==> src/rtl/dram_rr_arbiter_if.sv <==
// Bundle of per-channel request/response signals and the single DRAM port
// served by dram_rr_arbiter. The requester/DRAM environment uses the master
// modport and the arbiter uses the slave modport.
interface dram_rr_arbiter_if #(
    parameter int CH_NUM = 3,
    parameter int ADDR_W = 16,
    parameter int DATA_W = 16
);
    logic [CH_NUM-1:0]        req_valid;
    logic [CH_NUM-1:0]        req_ready;
    logic [CH_NUM-1:0]        req_wen;
    logic [CH_NUM*ADDR_W-1:0] req_addr;
    logic [CH_NUM*DATA_W-1:0] req_data;
    logic                     mem_ready;
    logic                     mem_en;
    logic                     mem_wen;
    logic [ADDR_W-1:0]        mem_addr;
    logic [DATA_W-1:0]        mem_wdata;
    logic [DATA_W-1:0]        mem_rdata;
    logic [CH_NUM-1:0]        resp_valid;
    logic [CH_NUM*DATA_W-1:0] resp_data;

    modport master (
        output req_valid, req_wen, req_addr, req_data, mem_ready, mem_rdata,
        input  req_ready, mem_en, mem_wen, mem_addr, mem_wdata, resp_valid, resp_data
    );

    modport slave (
        input  req_valid, req_wen, req_addr, req_data, mem_ready, mem_rdata,
        output req_ready, mem_en, mem_wen, mem_addr, mem_wdata, resp_valid, resp_data
    );
endinterface

==> src/rtl/dram_rr_arbiter.sv <==
// dram_rr_arbiter: multiplexes CH_NUM DRAM request channels onto one DRAM port.
// One grant per cycle, registered DRAM command outputs, and read data routed
// back to the issuing channel through an RD_LAT-deep tag pipeline.
// Build option: define DRAM_ARB_FIXED_PRIO_EN for fixed priority (channel 0
// highest, no rotating pointer); default build is round-robin.
module dram_rr_arbiter #(
    parameter int CH_NUM = 3,
    parameter int ADDR_W = 16,
    parameter int DATA_W = 16,
    parameter int RD_LAT = 2
) (
    input  logic               clk,
    input  logic               reset_n,
    dram_rr_arbiter_if.slave   io_bus
);
    localparam int CH_W = (CH_NUM > 1) ? $clog2(CH_NUM) : 1;

    logic [CH_NUM-1:0]             w_grant;
    logic [CH_W-1:0]               w_grant_id;
    logic                          w_hs;

    logic                          r_mem_en;
    logic                          r_mem_wen;
    logic [ADDR_W-1:0]             r_mem_addr;
    logic [DATA_W-1:0]             r_mem_wdata;
    logic [CH_W-1:0]               r_issue_ch;

    logic [RD_LAT-1:0]             r_tag_vld;
    logic [RD_LAT-1:0][CH_W-1:0]   r_tag_ch;
    logic [CH_W-1:0]               w_ret_ch;

    logic [CH_NUM-1:0]             r_resp_valid;
    logic [CH_NUM*DATA_W-1:0]      r_resp_data;

`ifdef DRAM_ARB_FIXED_PRIO_EN
    // Fixed-priority pick: scan downward so the lowest valid channel wins last.
    always_comb begin
        w_hs       = 1'b0;
        w_grant_id = '0;
        if (io_bus.mem_ready) begin
            for (int k = CH_NUM - 1; k >= 0; k--) begin
                if (io_bus.req_valid[k]) begin
                    w_hs       = 1'b1;
                    w_grant_id = CH_W'(k);
                end else begin
                    w_grant_id = w_grant_id;
                end
            end
        end else begin
            w_hs = 1'b0;
        end
    end
`else
    logic [CH_W-1:0] r_rr_ptr;

    // Round-robin pick: scan offsets downward from r_rr_ptr so the nearest
    // valid channel (smallest offset, modulo CH_NUM) is the one that sticks.
    always_comb begin
        logic [CH_W:0] v_sum;
        w_hs       = 1'b0;
        w_grant_id = '0;
        v_sum      = '0;
        if (io_bus.mem_ready) begin
            for (int off = CH_NUM - 1; off >= 0; off--) begin
                v_sum = {1'b0, r_rr_ptr} + (CH_W + 1)'(off);
                if (v_sum >= (CH_W + 1)'(CH_NUM)) begin
                    v_sum = v_sum - (CH_W + 1)'(CH_NUM);
                end else begin
                    v_sum = v_sum;
                end
                if (io_bus.req_valid[v_sum[CH_W-1:0]]) begin
                    w_hs       = 1'b1;
                    w_grant_id = v_sum[CH_W-1:0];
                end else begin
                    w_grant_id = w_grant_id;
                end
            end
        end else begin
            w_hs = 1'b0;
        end
    end

    // Rotate the pointer to the channel after the one just served.
    always_ff @(posedge clk or negedge reset_n) begin
        if (!reset_n) begin
            r_rr_ptr <= '0;
        end else if (w_hs) begin
            if (w_grant_id == CH_W'(CH_NUM - 1)) begin
                r_rr_ptr <= '0;
            end else begin
                r_rr_ptr <= w_grant_id + CH_W'(1);
            end
        end else begin
            r_rr_ptr <= r_rr_ptr;
        end
    end
`endif

    // Expand the winning channel id into the one-hot ready vector.
    always_comb begin
        w_grant = '0;
        if (w_hs) begin
            w_grant[w_grant_id] = 1'b1;
        end else begin
            w_grant = '0;
        end
    end

    // Register the DRAM command; address/data hold when nothing is granted.
    always_ff @(posedge clk or negedge reset_n) begin
        if (!reset_n) begin
            r_mem_en    <= 1'b0;
            r_mem_wen   <= 1'b0;
            r_mem_addr  <= '0;
            r_mem_wdata <= '0;
            r_issue_ch  <= '0;
        end else if (w_hs) begin
            r_mem_en    <= 1'b1;
            r_mem_wen   <= io_bus.req_wen[w_grant_id];
            r_mem_addr  <= io_bus.req_addr[w_grant_id*ADDR_W +: ADDR_W];
            r_mem_wdata <= io_bus.req_data[w_grant_id*DATA_W +: DATA_W];
            r_issue_ch  <= w_grant_id;
        end else begin
            r_mem_en    <= 1'b0;
            r_mem_wen   <= r_mem_wen;
            r_mem_addr  <= r_mem_addr;
            r_mem_wdata <= r_mem_wdata;
            r_issue_ch  <= r_issue_ch;
        end
    end

    // Read tags enter alongside the issued command and shift every edge,
    // independent of mem_ready, so they line up with the DRAM latency.
    always_ff @(posedge clk or negedge reset_n) begin
        if (!reset_n) begin
            r_tag_vld <= '0;
            r_tag_ch  <= '0;
        end else begin
            r_tag_vld[0] <= r_mem_en & ~r_mem_wen;
            r_tag_ch[0]  <= r_issue_ch;
            for (int i = 1; i < RD_LAT; i++) begin
                r_tag_vld[i] <= r_tag_vld[i-1];
                r_tag_ch[i]  <= r_tag_ch[i-1];
            end
        end
    end

    assign w_ret_ch = r_tag_ch[RD_LAT-1];

    // Capture returning read data into the issuing channel's slot; other
    // slots keep their last value, the strobe lasts one cycle.
    always_ff @(posedge clk or negedge reset_n) begin
        if (!reset_n) begin
            r_resp_valid <= '0;
            r_resp_data  <= '0;
        end else if (r_tag_vld[RD_LAT-1]) begin
            r_resp_valid           <= '0;
            r_resp_valid[w_ret_ch] <= 1'b1;
            r_resp_data[w_ret_ch*DATA_W +: DATA_W] <= io_bus.mem_rdata;
        end else begin
            r_resp_valid <= '0;
            r_resp_data  <= r_resp_data;
        end
    end

    assign io_bus.req_ready  = w_grant;
    assign io_bus.mem_en     = r_mem_en;
    assign io_bus.mem_wen    = r_mem_wen;
    assign io_bus.mem_addr   = r_mem_addr;
    assign io_bus.mem_wdata  = r_mem_wdata;
    assign io_bus.resp_valid = r_resp_valid;
    assign io_bus.resp_data  = r_resp_data;
endmodule

==> src/flat_wrapper.sv <==
// flat-port wrapper written by rule: the top's interface ports become plain ports
module dram_rr_arbiter_flat 
#(
    parameter int CH_NUM = 3,
    parameter int ADDR_W = 16,
    parameter int DATA_W = 16,
    parameter int RD_LAT = 2
)
  (clk, reset_n, io_bus_req_valid, io_bus_req_wen, io_bus_req_addr, io_bus_req_data, io_bus_mem_ready, io_bus_mem_rdata, io_bus_req_ready, io_bus_mem_en, io_bus_mem_wen, io_bus_mem_addr, io_bus_mem_wdata, io_bus_resp_valid, io_bus_resp_data);
  dram_rr_arbiter_if #(.CH_NUM(CH_NUM), .ADDR_W(ADDR_W), .DATA_W(DATA_W)) io_bus_i ();
  input  logic clk;
  input  logic reset_n;
  input wire logic [$bits(io_bus_i.req_valid)-1:0] io_bus_req_valid;
  input wire logic [$bits(io_bus_i.req_wen)-1:0] io_bus_req_wen;
  input wire logic [$bits(io_bus_i.req_addr)-1:0] io_bus_req_addr;
  input wire logic [$bits(io_bus_i.req_data)-1:0] io_bus_req_data;
  input wire logic [$bits(io_bus_i.mem_ready)-1:0] io_bus_mem_ready;
  input wire logic [$bits(io_bus_i.mem_rdata)-1:0] io_bus_mem_rdata;
  output wire logic [$bits(io_bus_i.req_ready)-1:0] io_bus_req_ready;
  output wire logic [$bits(io_bus_i.mem_en)-1:0] io_bus_mem_en;
  output wire logic [$bits(io_bus_i.mem_wen)-1:0] io_bus_mem_wen;
  output wire logic [$bits(io_bus_i.mem_addr)-1:0] io_bus_mem_addr;
  output wire logic [$bits(io_bus_i.mem_wdata)-1:0] io_bus_mem_wdata;
  output wire logic [$bits(io_bus_i.resp_valid)-1:0] io_bus_resp_valid;
  output wire logic [$bits(io_bus_i.resp_data)-1:0] io_bus_resp_data;
  assign io_bus_i.req_valid = io_bus_req_valid;
  assign io_bus_i.req_wen = io_bus_req_wen;
  assign io_bus_i.req_addr = io_bus_req_addr;
  assign io_bus_i.req_data = io_bus_req_data;
  assign io_bus_i.mem_ready = io_bus_mem_ready;
  assign io_bus_i.mem_rdata = io_bus_mem_rdata;
  assign io_bus_req_ready = io_bus_i.req_ready;
  assign io_bus_mem_en = io_bus_i.mem_en;
  assign io_bus_mem_wen = io_bus_i.mem_wen;
  assign io_bus_mem_addr = io_bus_i.mem_addr;
  assign io_bus_mem_wdata = io_bus_i.mem_wdata;
  assign io_bus_resp_valid = io_bus_i.resp_valid;
  assign io_bus_resp_data = io_bus_i.resp_data;
  dram_rr_arbiter #(.CH_NUM(CH_NUM), .ADDR_W(ADDR_W), .DATA_W(DATA_W), .RD_LAT(RD_LAT)) u_core (.clk(clk), .reset_n(reset_n), .io_bus(io_bus_i));
endmodule
==> config.mk <==
export PLATFORM = ihp-sg13g2
export DESIGN_NAME = dram_rr_arbiter_flat
export DESIGN_NICKNAME = d
export VERILOG_FILES = /design/src/rtl/dram_rr_arbiter_if.sv /design/src/rtl/dram_rr_arbiter.sv /design/src/flat_wrapper.sv
export SDC_FILE = /design/constraint.sdc
export NUM_CORES = 1
export LEC_CHECK = 0
export ABC_AREA = 1
export ABC_CLOCK_PERIOD_IN_PS = 1100
export BUFFER_PORTS_ARGS = -buffer_cell sg13g2_buf_2
export CORE_ASPECT_RATIO = 0.7
export CORE_MARGIN = 22
export CORE_UTILIZATION = 44
export DETAILED_ROUTE_END_ITERATION = 16
export GPL_TIMING_DRIVEN = 0
export HOLD_SLACK_MARGIN = 0.02
export PLACE_DENSITY = 0.9
export SYNTH_ARGS = -nofsm -noshare
export SYNTH_HDL_FRONTEND = slang
export SYNTH_SLANG_ARGS = --single-unit
==> constraint.sdc <==
create_clock -name clk -period 1.1 [get_ports clk]
set_input_delay 0.055 -clock clk [delete_from_list [all_inputs] [get_ports clk]]
set_output_delay 0.055 -clock clk [all_outputs]
set_load 0.01 [all_outputs]
==> results of run 1 <==
==> timing repair <==
item / in CTS / in global routing
hold buffers: 79 / 0
setup endpoints to repair: 39 / 58
pin swaps: 27 / 10
setup buffers: 45 / 14
gates resized for setup: 91 / 31
endpoints found under the hold margin: 80 / 0
==> how the worst max path moves through the flow <==
stage                         startpoint                     endpoint
floorplan           u_core.r_issue_ch[0]  u_core.io_bus.mem_wdata[10]
global placement                 reset_n  u_core.io_bus.resp_data[36]
detailed placement  u_core.r_issue_ch[0]    u_core.io_bus.mem_addr[8]
CTS                 u_core.r_issue_ch[0]          io_bus_req_ready[1]
global route          u_core.r_rr_ptr[0]   u_core.io_bus.mem_wdata[7]
finish                u_core.r_rr_ptr[0]   u_core.io_bus.mem_wdata[7]
==> sequential cells by signal, summed over array words and instances, names as in the netlist <==
signal and flops:
u_core.io_bus.mem_wen 1, u_core.r_tag_ch 2, u_core.r_rr_ptr 1, u_core.r_tag_vld 2, u_core.io_bus.mem_en 1, u_core.r_issue_ch 2, u_core.io_bus.mem_wdata 16, u_core.io_bus.mem_addr 16
u_core.io_bus.resp_valid 3, u_core.w_ret_ch 2, u_core.io_bus.resp_data 48
==> synthesized netlist by cell type (all sizes together) <==
cell type	number
a21oi	1
buf	29
a22oi	33
nand2	122
nand2b	2
nor2	4
o21ai	50
nor3	4
dfrbpq	94
nor2b	4
nand3	69
inv	94
==> final cells by class <==
type                    count  share of cell area [%]
inverters                  94                    3.96
plain buffers              26                    2.78
repair buffers            379                    33.0
clock buffers              17                    5.68
flip-flops and latches     94                    35.0
clock inverters             2                  0.0826
multi-input cells         289                    19.6
==> metal layers <==
layer,GRT usage (%),up-vias,part of all wire [%]
Metal1,-,2488,-
Metal2,31.8,2493,54
Metal3,15.9,305,39
Metal4,0.329,13,6.6
Metal5,0,-,0.36
==> kinds of logic after synthesis <==
kind of cell / Yosys count / share of synthesized area (%)
buffers and inverters: 123 / 9.46
and+or+nand+nor: 205 / 21.2
DFF: 94 / 58.9
AOI/OAI and AO/OA: 84 / 10.5
==> where the power goes <==
group	switching [mW]	internal [mW]
Combinational	2.22	2.27
Sequential	0.491	6.48
Clock	1.03	2.18
==> through the flow <==
stage / TNS, ns / total power [mW] / setup WS (ns) / util, % / area, um2
floorplan: 0 / 8.34 / 0.0489 / - / 7820
global placement: -38.37 / 9.95 / -0.405 / 55.7 / 9700
detailed placement: -12.67 / 10.2 / -0.372 / 57.6 / 10000
CTS: -5.21 / 14.4 / -0.199 / 74.5 / 13000
global route: -14.22 / 15.3 / -0.436 / 75.7 / 13200
finish: -11.56 / 14.7 / -0.365 / 75.7 / 13200
==> critical path: stages, from the launching register on <==
cell and delay, ns:
dfrbpq_2 0.20, inv_2 0.04, nand2_2 0.05, nand3_1 0.12
buf_1 0.09, nand2b_1 0.06, nand2_2 0.06, nand2_2 0.07
buf_1 0.09, nand2_2 0.11, buf_8 0.12, buf_8 0.08
buf_16 0.08, nand2_2 0.03, nand3_1 0.09, nand2_1 0.05
==> results.yml, run 1 <==
route:
  metal3_length_um: 10900
  wl_per_cell_um: 30.8
  wl_metal2_um: 14900
  drtAntennaViolNets: 0
  route.metal4.wl_um: 1830
  num_vias: 5299
  drc: 0
  drtIter0Drc: 489
  routed_wl_um: 27700
  first_pass_iters: 5
  via_per_inst: 5.88
cts:
  path_clk_slew_ns: 0.03
  htree_levels: 4
  numCtsBuffers: 17
  max-clock-path-buffers: 2
  cts_tree: "built"
  clk_latency_ns: 0.30
  cts_sinks: 94
  cts-root-buf: "buf_8"
floorplanning:
  start_util_pct: 44.9
  n_tap_cell: 0
  dieHeight_um: 156
  ioPinCount: 209
  core_area_mm2: 0.0174
  rows: 29
  die-area_mm2: 0.0316
  die_w_um: 203
power_and_ir_drop:
  power.density_mw_per_mm2: 1110
  vdd_drop_max_mv: 28.5
  leakage_nw: 408
synth:
  avgSynthCellArea_um2: 15.5
  yosysWarnings: 1
  synth.largest_area_cell: "dfrbpq_1"
  synth_area_mm2: 0.00782
  syn_nets: 627
  yosysTopAreaCellShare_pct: 58.9
  synth-seq-area-share_pct: 58.9
  synth_cell_types: 18
  syn_inst: 506
  synth_area_leaders: "dfrbpq_1 (59%), nand2_1 (11%), nand3_1 (8.0%), inv_1 (6.3%), o21ai_1 (5.8%)"
  ys_ff_latch: 94
run:
  cap_viol_max_count: 0
setup_path:
  rr_startpoint: "u_core.r_rr_ptr[0]"
  critPathMaxFanout: 8
  r2r_slack_ns: -0.36
  path_class: "reg -> reg"
  end_kind: "flop"
  worstReg2RegEnd: "u_core.io_bus.mem_wdata[7]"
  crit_arrival_ns: 1.64
  reg2reg_depth: 15
  start_kind: "flop"
  worstPathRequired_ns: 1.27
sta:
  tightestPinTransition_ns: 0.269
  fmax_mhz: 683
  hold_slack_ns: 0.0294
  setup_viol: 39
  fin_ws_ns: -0.365
  finalCriticalPeriod_ns: 1.46
  rsz0062_at_grt: "yes"
  period_share_pct: 133
  drv_slew: 0
  drv_fanout: 1
  finalHoldViolCount: 0
  relSlewSlack_pct: 89.3
  skew_ns: 0.00761
final_layout:
  drive_gt1_share_pct: 34.3
  area_growth_syn_to_layout_pct: 68.5
  antennaDiodeCount: 0
  final_common_cell: "buf_2"
  seq_area_mm2: 0.00461
  final_cell_mix: "buf_2 (224), nand2_1 (100), inv_1 (92), dfrbpq_1 (92), dlygate4sd3_1 (79)"
  multiInputGateArea_mm2: 0.00258
  layout.nets: 1022
  fin_cells: 901
  fillers: 703
placement:
  gp_congestion: 0.610
  portBuffers: 207
  placed_cells: 758
  dp_hpwl_um: 18600
worst_hold_path:
  hold_class: "in -> reg"
  min_from: "io_bus_req_addr[1]"
  min_path_cells: 5
  holdPathEnd: "u_core.io_bus.mem_addr[1]"
global_routing:
  grt_antenna_before_repair: 0
  grt_overflow_total: 0
  grt_usage_pct: 11.5
  grt_pass1_wl_um: 40100
  grt_pass1_vias: 5104
  grt_max_degree: 17
outcome:
  status: "finished, violations left"
  violations: "fanout limit, setup timing"
Power figures use the tool's default switching activity.
==> run 2, diff against run 1 <==
--- a/config.mk
+++ b/config.mk
@@ -15,6 +15,8 @@
 export GPL_TIMING_DRIVEN = 0
 export HOLD_SLACK_MARGIN = 0.02
 export PLACE_DENSITY = 0.9
+export REMOVE_ABC_BUFFERS = 1
+export SLEW_MARGIN = 20
 export SYNTH_ARGS = -nofsm -noshare
 export SYNTH_HDL_FRONTEND = slang
 export SYNTH_SLANG_ARGS = --single-unit
==> run 2 against run 1 <==
The flow still finishes with violations (fanout limit, setup timing). Routed wire length rose by 0.51%. Setup slack got worse by 0.061 ns. Final cell count fell by 2.1%. Non-clock buffer count fell by 19. Clock-buffer cell count did not move. Register-to-register slack got worse by 0.06 ns. Via count fell by 1.8%. Die area did not move. Critical path depth did not move. Sequential share of layout area rose by 0.54 points. Sequential power barely moved. Largest cell class is now registers. Largest power group unchanged. Highest routed layer is now Metal4.
==> results.yml, run 2 (same netlist as run 1, synthesis figures left out) <==
outcome:
  status: "finished, violations left"
  violations: "fanout limit, setup timing"
power_and_ir_drop:
  power.density_mw_per_mm2: 1120
  power_frac_comb_pct: 30.3
  switchingPower_mw: 3.71
  vdd_drop_max_mv: 11.3
  pwr-share-seq_pct: 47.9
  p_int_mw: 10.9
  clkPwrFrac_pct: 21.8
  leakage_nw: 416
  swShare_pct: 25.4
sta:
  finalHoldViolCount: 0
  skew_ns: 0.00784
  drv_fanout: 1
  finalCriticalPeriod_ns: 1.53
  tightestPinTransition_ns: 0.253
  fmax_mhz: 655
  relSlewSlack_pct: 89.9
  rsz0062_at_grt: "yes"
  setup_viol: 39
  fin_ws_ns: -0.426
  drv_slew: 0
  period_share_pct: 139
global_routing:
  grt_usage_pct: 11.3
  grtUsagemetal3_pct: 15.0
  grt_pass1_wl_um: 39400
  grt_overflow_total: 0
  metal4_usage_pct: 1.20
  grt_pass1_vias: 5049
  gr-max-usage-layer: "Metal2"
  grt_antenna_before_repair: 0
  use_metal2_pct: 31.2
  grt_max_degree: 17
route:
  wl_per_cell_um: 31.6
  drc: 0
  routed_wl_um: 27900
  num_vias: 5201
  drtIter0Drc: 466
  first_pass_iters: 5
  drtAntennaViolNets: 0
  via_per_inst: 5.90
final_layout:
  final_cell_mix: "buf_2 (217), nand2_1 (93), inv_1 (92), dfrbpq_1 (92), dlygate4sd3_1 (80)"
  drive_gt1_share_pct: 34.5
  fin_cells: 882
  final_area_mm2: 0.0130
  antennaDiodeCount: 0
  area_growth_syn_to_layout_pct: 65.9
  largest_register_ffs: 48
  layout.nets: 1003
  final_common_cell: "buf_2"
floorplanning:
  n_tap_cell: 0
  rows: 29
  die-area_mm2: 0.0316
  ioPinCount: 209
  start_util_pct: 44.9
  die_w_um: 203
  core_area_mm2: 0.0174
  dieHeight_um: 156
setup_path:
  start_kind: "flop"
  critPathMaxFanout: 8
  crit_chain: "inv_2, nand2_2, buf_1, nor2b_1, nor3_1, nand2_2, nand2_2, buf_8, nand2_2, buf_8, buf_16, buf_16, nand2_2, nand3_1, nand2_1"
  crit_arrival_ns: 1.70
  path_class: "reg -> reg"
  cp_slowest_cell: "dfrbpq_2"
  end_kind: "flop"
  cp_slowest_stage_delay_ns: 0.19
  path_common_cell: "nand2_2"
  worstPathRequired_ns: 1.27
cts:
  cts_sinks: 94
  htree_levels: 4
  cts-root-buf: "buf_8"
  cts_tree: "built"
  max-clock-path-buffers: 2
  numCtsBuffers: 17
  clk_latency_ns: 0.30
  path_clk_slew_ns: 0.03
worst_hold_path:
  hold_class: "in -> reg"
placement:
  dp_hpwl_um: 17800
  gp_congestion: 0.588
  placed_cells: 753
  placed_cell_area_mm2: 0.00998
  portBuffers: 208
run:
  cap_viol_max_count: 0
run 2: changes by cell type in the layout (fill, tap and decap cells not counted), sizes merged:
cell | previous run | this run
buf | 343 | 323
dlygate4sd3 | 79 | 80
run 2: area by class of cell:
class	count	area, um2
clock buffers	17	749
clock inverters	2	10.9
fillers	709	4440
inverters	94	523
multi-input cells	289	2590
flip-flops and latches	94	4610
repair buffers	386	4500
run 2: repair_timing:
action,in CTS,in global routing
endpoints found under the hold margin,81,0
pin swaps,4,6
setup endpoints to repair,39,43
setup buffers,36,6
gates resized for setup,57,65
hold buffers,80,0
run 2: critical path, delay by kind of cell (launching register included):
family	cells	cell delay, ns
buffers and inverters	6	0.45
DFF	1	0.19
and+or+nand+nor	9	0.75
run 2: power by group through the flow:
stage | logic (mW) | registers (mW) | clock network [mW]
final | 4.43 | 6.99 | 3.18
after global routing | 4.79 | 7.08 | 3.31
after CTS | 3.88 | 6.95 | 3.19
after detailed placement | 3.21 | 6.96 | 0
after global placement | 2.95 | 6.91 | 0
after floorplan | 1.12 | 7.14 | 0
run 2: path summary, 6_finish.rpt:
check,start,to,slack [ns],cells after the start
max,u_core.r_rr_ptr[0],u_core.io_bus.mem_wdata[15],-0.43,15
min,io_bus_req_data[25],u_core.io_bus.mem_wdata[9],0.04,5
max reg2reg,u_core.r_rr_ptr[0],u_core.io_bus.mem_wdata[15],-0.43,15
min reg2reg,u_core.r_tag_vld[0],u_core.r_tag_vld[1],0.19,0
max in group asynchronous,reset_n,u_core.io_bus.resp_data[8],0.26,5
min in group asynchronous,reset_n,u_core.r_tag_ch[1],0.12,2
run 2: routing by layer:
layer | wire length [um] | up-vias
Metal1 | - | 2454
Metal2 | 15300 | 2437
Metal3 | 10400 | 310
Metal4 | 2230 | 0
Metal5 | 0 | -
run 2: through the flow:
step / utilization [%] / total power [mW] / hold WS (ns) / TNS (ns) / setup slack, ns
global placement: 54.5 / 9.86 / 0.184 / -101.63 / -1.46
global route: 74.5 / 15.2 / 0.0370 / -14.76 / -0.501
floorplan: - / 8.25 / 0.152 / -23.46 / -0.608
finish: 74.5 / 14.6 / 0.0440 / -10.97 / -0.426
detailed placement: 57.3 / 10.2 / 0.186 / -44.96 / -1.37
CTS: 72.3 / 14.0 / 0.0258 / -8.01 / -0.324
==> run 3, diff against run 2 <==
--- a/config.mk
+++ b/config.mk
@@ -6,15 +6,15 @@
 export NUM_CORES = 1
 export LEC_CHECK = 0
 export ABC_AREA = 1
-export ABC_CLOCK_PERIOD_IN_PS = 1100
+export ABC_CLOCK_PERIOD_IN_PS = 1640
 export BUFFER_PORTS_ARGS = -buffer_cell sg13g2_buf_2
 export CORE_ASPECT_RATIO = 0.7
 export CORE_MARGIN = 22
-export CORE_UTILIZATION = 44
+export CORE_UTILIZATION = 49
 export DETAILED_ROUTE_END_ITERATION = 16
 export GPL_TIMING_DRIVEN = 0
 export HOLD_SLACK_MARGIN = 0.02
-export PLACE_DENSITY = 0.9
+export PLACE_DENSITY = 0.94
 export REMOVE_ABC_BUFFERS = 1
 export SLEW_MARGIN = 20
 export SYNTH_ARGS = -nofsm -noshare
==> constraint.sdc (replaced) <==
create_clock -name clk -period 1.64 [get_ports clk]
set_input_delay 0.082 -clock clk [delete_from_list [all_inputs] [get_ports clk]]
set_output_delay 0.082 -clock clk [all_outputs]
set_load 0.01 [all_outputs]
==> run 3 against run 2 <==
The flow still finishes with violations (fanout limit, setup timing). Routed wire length is 2.2% lower. Critical path depth is 1 lower. Via count is 1.9% higher. Setup slack better by 0.42 ns. Clock-buffer cell count stayed put. Sequential cell count stayed put. First-iteration DRC count is 26% higher. Worst hold slack worse by 0.016 ns. Combinational power is 43% lower. Global-route usage is 0.61 points higher.
==> results.yml, run 3 (same netlist as run 1, synthesis figures left out) <==
sta:
  fin_tns_setup_ns: -0.00225
  tightestPinTransition_ns: 0.273
  rsz0062_at_grt: "yes"
  setup_viol: 1
  finalHoldViolCount: 0
  finalCriticalPeriod_ns: 1.64
  skew_ns: 0.00604
  fin_ws_ns: -0.00225
  drv_slew: 0
  fmax_mhz: 609
  period_share_pct: 100
  relSlewSlack_pct: 89.1
  drv_fanout: 1
route:
  drc: 0
  first_pass_iters: 4
  drtIter0Drc: 586
  via_per_inst: 6.30
  drtAntennaViolNets: 0
  routed_wl_um: 27300
  wl_per_cell_um: 32.4
  num_vias: 5301
cts:
  clk_latency_ns: 0.29
  cts_sinks: 94
  numCtsBuffers: 17
  max-clock-path-buffers: 2
  cts-root-buf: "buf_8"
  cts_tree: "built"
  htree_levels: 4
  path_clk_slew_ns: 0.03
placement:
  portBuffers: 208
  dp_hpwl_um: 19100
  gp_congestion: 0.583
  place_ws_ns: -0.780
global_routing:
  grt_overflow_total: 0
  grt_pass1_vias: 4935
  grt_pass1_wl_um: 38400
  grt_antenna_before_repair: 0
  grt_usage_pct: 11.9
  grt_max_degree: 17
power_and_ir_drop:
  vdd_drop_max_mv: 11.3
  clkPwrFrac_pct: 23.0
  switchingPower_mw: 2.43
  swShare_pct: 25.9
  power.density_mw_per_mm2: 783
  power_frac_comb_pct: 27.0
  p_int_mw: 6.94
  pwr-share-seq_pct: 50.1
  leakage_nw: 343
  p_total_mw: 9.37
setup_path:
  cp_slowest_cell: "dfrbpq_2"
  critPathMaxFanout: 7
  end_kind: "output port"
  worstPathRequired_ns: 1.56
  crit_arrival_ns: 1.56
  start_kind: "flop"
  cp_slowest_stage_delay_ns: 0.21
  path_class: "reg -> out"
  crit_chain: "inv_4, nand2_2, nand3_1, nand3_1, nor3_2, buf_2, buf_8, buf_16, nor2_2, buf_8, buf_16, nand2b_1, inv_1, buf_2"
floorplanning:
  rows: 27
  start_util_pct: 50.9
  core_area_mm2: 0.0154
  n_tap_cell: 0
  die_w_um: 195
  ioPinCount: 209
  die-area_mm2: 0.0292
  dieHeight_um: 150
final_layout:
  antennaDiodeCount: 0
  largest_register_ffs: 48
  drive_gt1_share_pct: 30.9
  final_common_cell: "buf_2"
  layout.nets: 963
  area_growth_syn_to_layout_pct: 52.9
  final_cell_mix: "buf_2 (215), nand2_1 (116), inv_1 (93)"
worst_hold_path:
  hold_class: "in -> reg"
outcome:
  status: "finished, violations left"
  violations: "fanout limit, setup timing"
run:
  cap_viol_max_count: 0
==> run 3: routing by layer <==
metal	GRT usage (%)	vias up	routed length (um)
Metal5	0	-	5
Metal1	-	2375	-
Metal3	14.7	438	9610
Metal2	33.3	2484	14000
Metal4	2.66	4	3670
==> run 3: final cells by class <==
cell class	count	area, um2
flip-flops and latches	94	4610
repair buffers	346	3570
fillers	555	3420
multi-input cells	289	2500
clock buffers	17	749
inverters	94	521
clock inverters	2	10.9
==> run 3: path summary, 6_finish.rpt <==
check,depth (start not counted),to,slack (ns),from
worst max-delay path,14,io_bus_req_ready[0],-0.002,u_core.r_rr_ptr[0]
worst min register to register,0,u_core.r_tag_vld[1],0.20,u_core.r_tag_vld[0]
max in group asynchronous,5,u_core.io_bus.mem_addr[0],0.54,reset_n
worst min-delay path,3,u_core.io_bus.mem_addr[7],0.03,io_bus_req_addr[39]
worst max register to register,14,u_core.io_bus.mem_wdata[2],0.01,u_core.r_rr_ptr[0]
min in group asynchronous,2,u_core.io_bus.resp_data[45],0.18,reset_n
==> run 3: power by group through the flow <==
stage                     sequential (mW)  combinational, mW  clock, mW
final                                4.69               2.53       2.15
after CTS                            4.67               2.36       2.16
after global routing                 4.75               2.74       2.25
after global placement               4.63               1.96          0
after detailed placement             4.67               2.18          0
after floorplan                      4.79              0.750          0
==> run 3: repair_timing <==
action,4_1_cts,5_1_grt
endpoints found under the hold margin,79,0
pin swaps,4,5
hold buffers,52,0
resized for setup,33,14
setup endpoints to repair,38,30
setup buffers,6,22
==> run 3: critical path, delay by kind of cell (launching register included) <==
kind | cells | cell delay, ns
and+or+nand+nor | 6 | 0.48
DFF | 1 | 0.21
buffers and inverters | 8 | 0.58
==> run 3: per-stage QoR <==
stage | hold slack (ns) | util [%] | std cells | area, um2
6_report | 0.0279 | 77.8 | 842 | 12000
5_1_grt | 0.0389 | 77.8 | 842 | 12000
4_1_cts | 0.0245 | 76.3 | 823 | 11700
3_5_place_dp | 0.186 | 64.7 | 750 | 9960
3_3_place_gp | 0.184 | 61.7 | 685 | 9490
2_1_floorplan | 0.179 | - | 477 | 7600
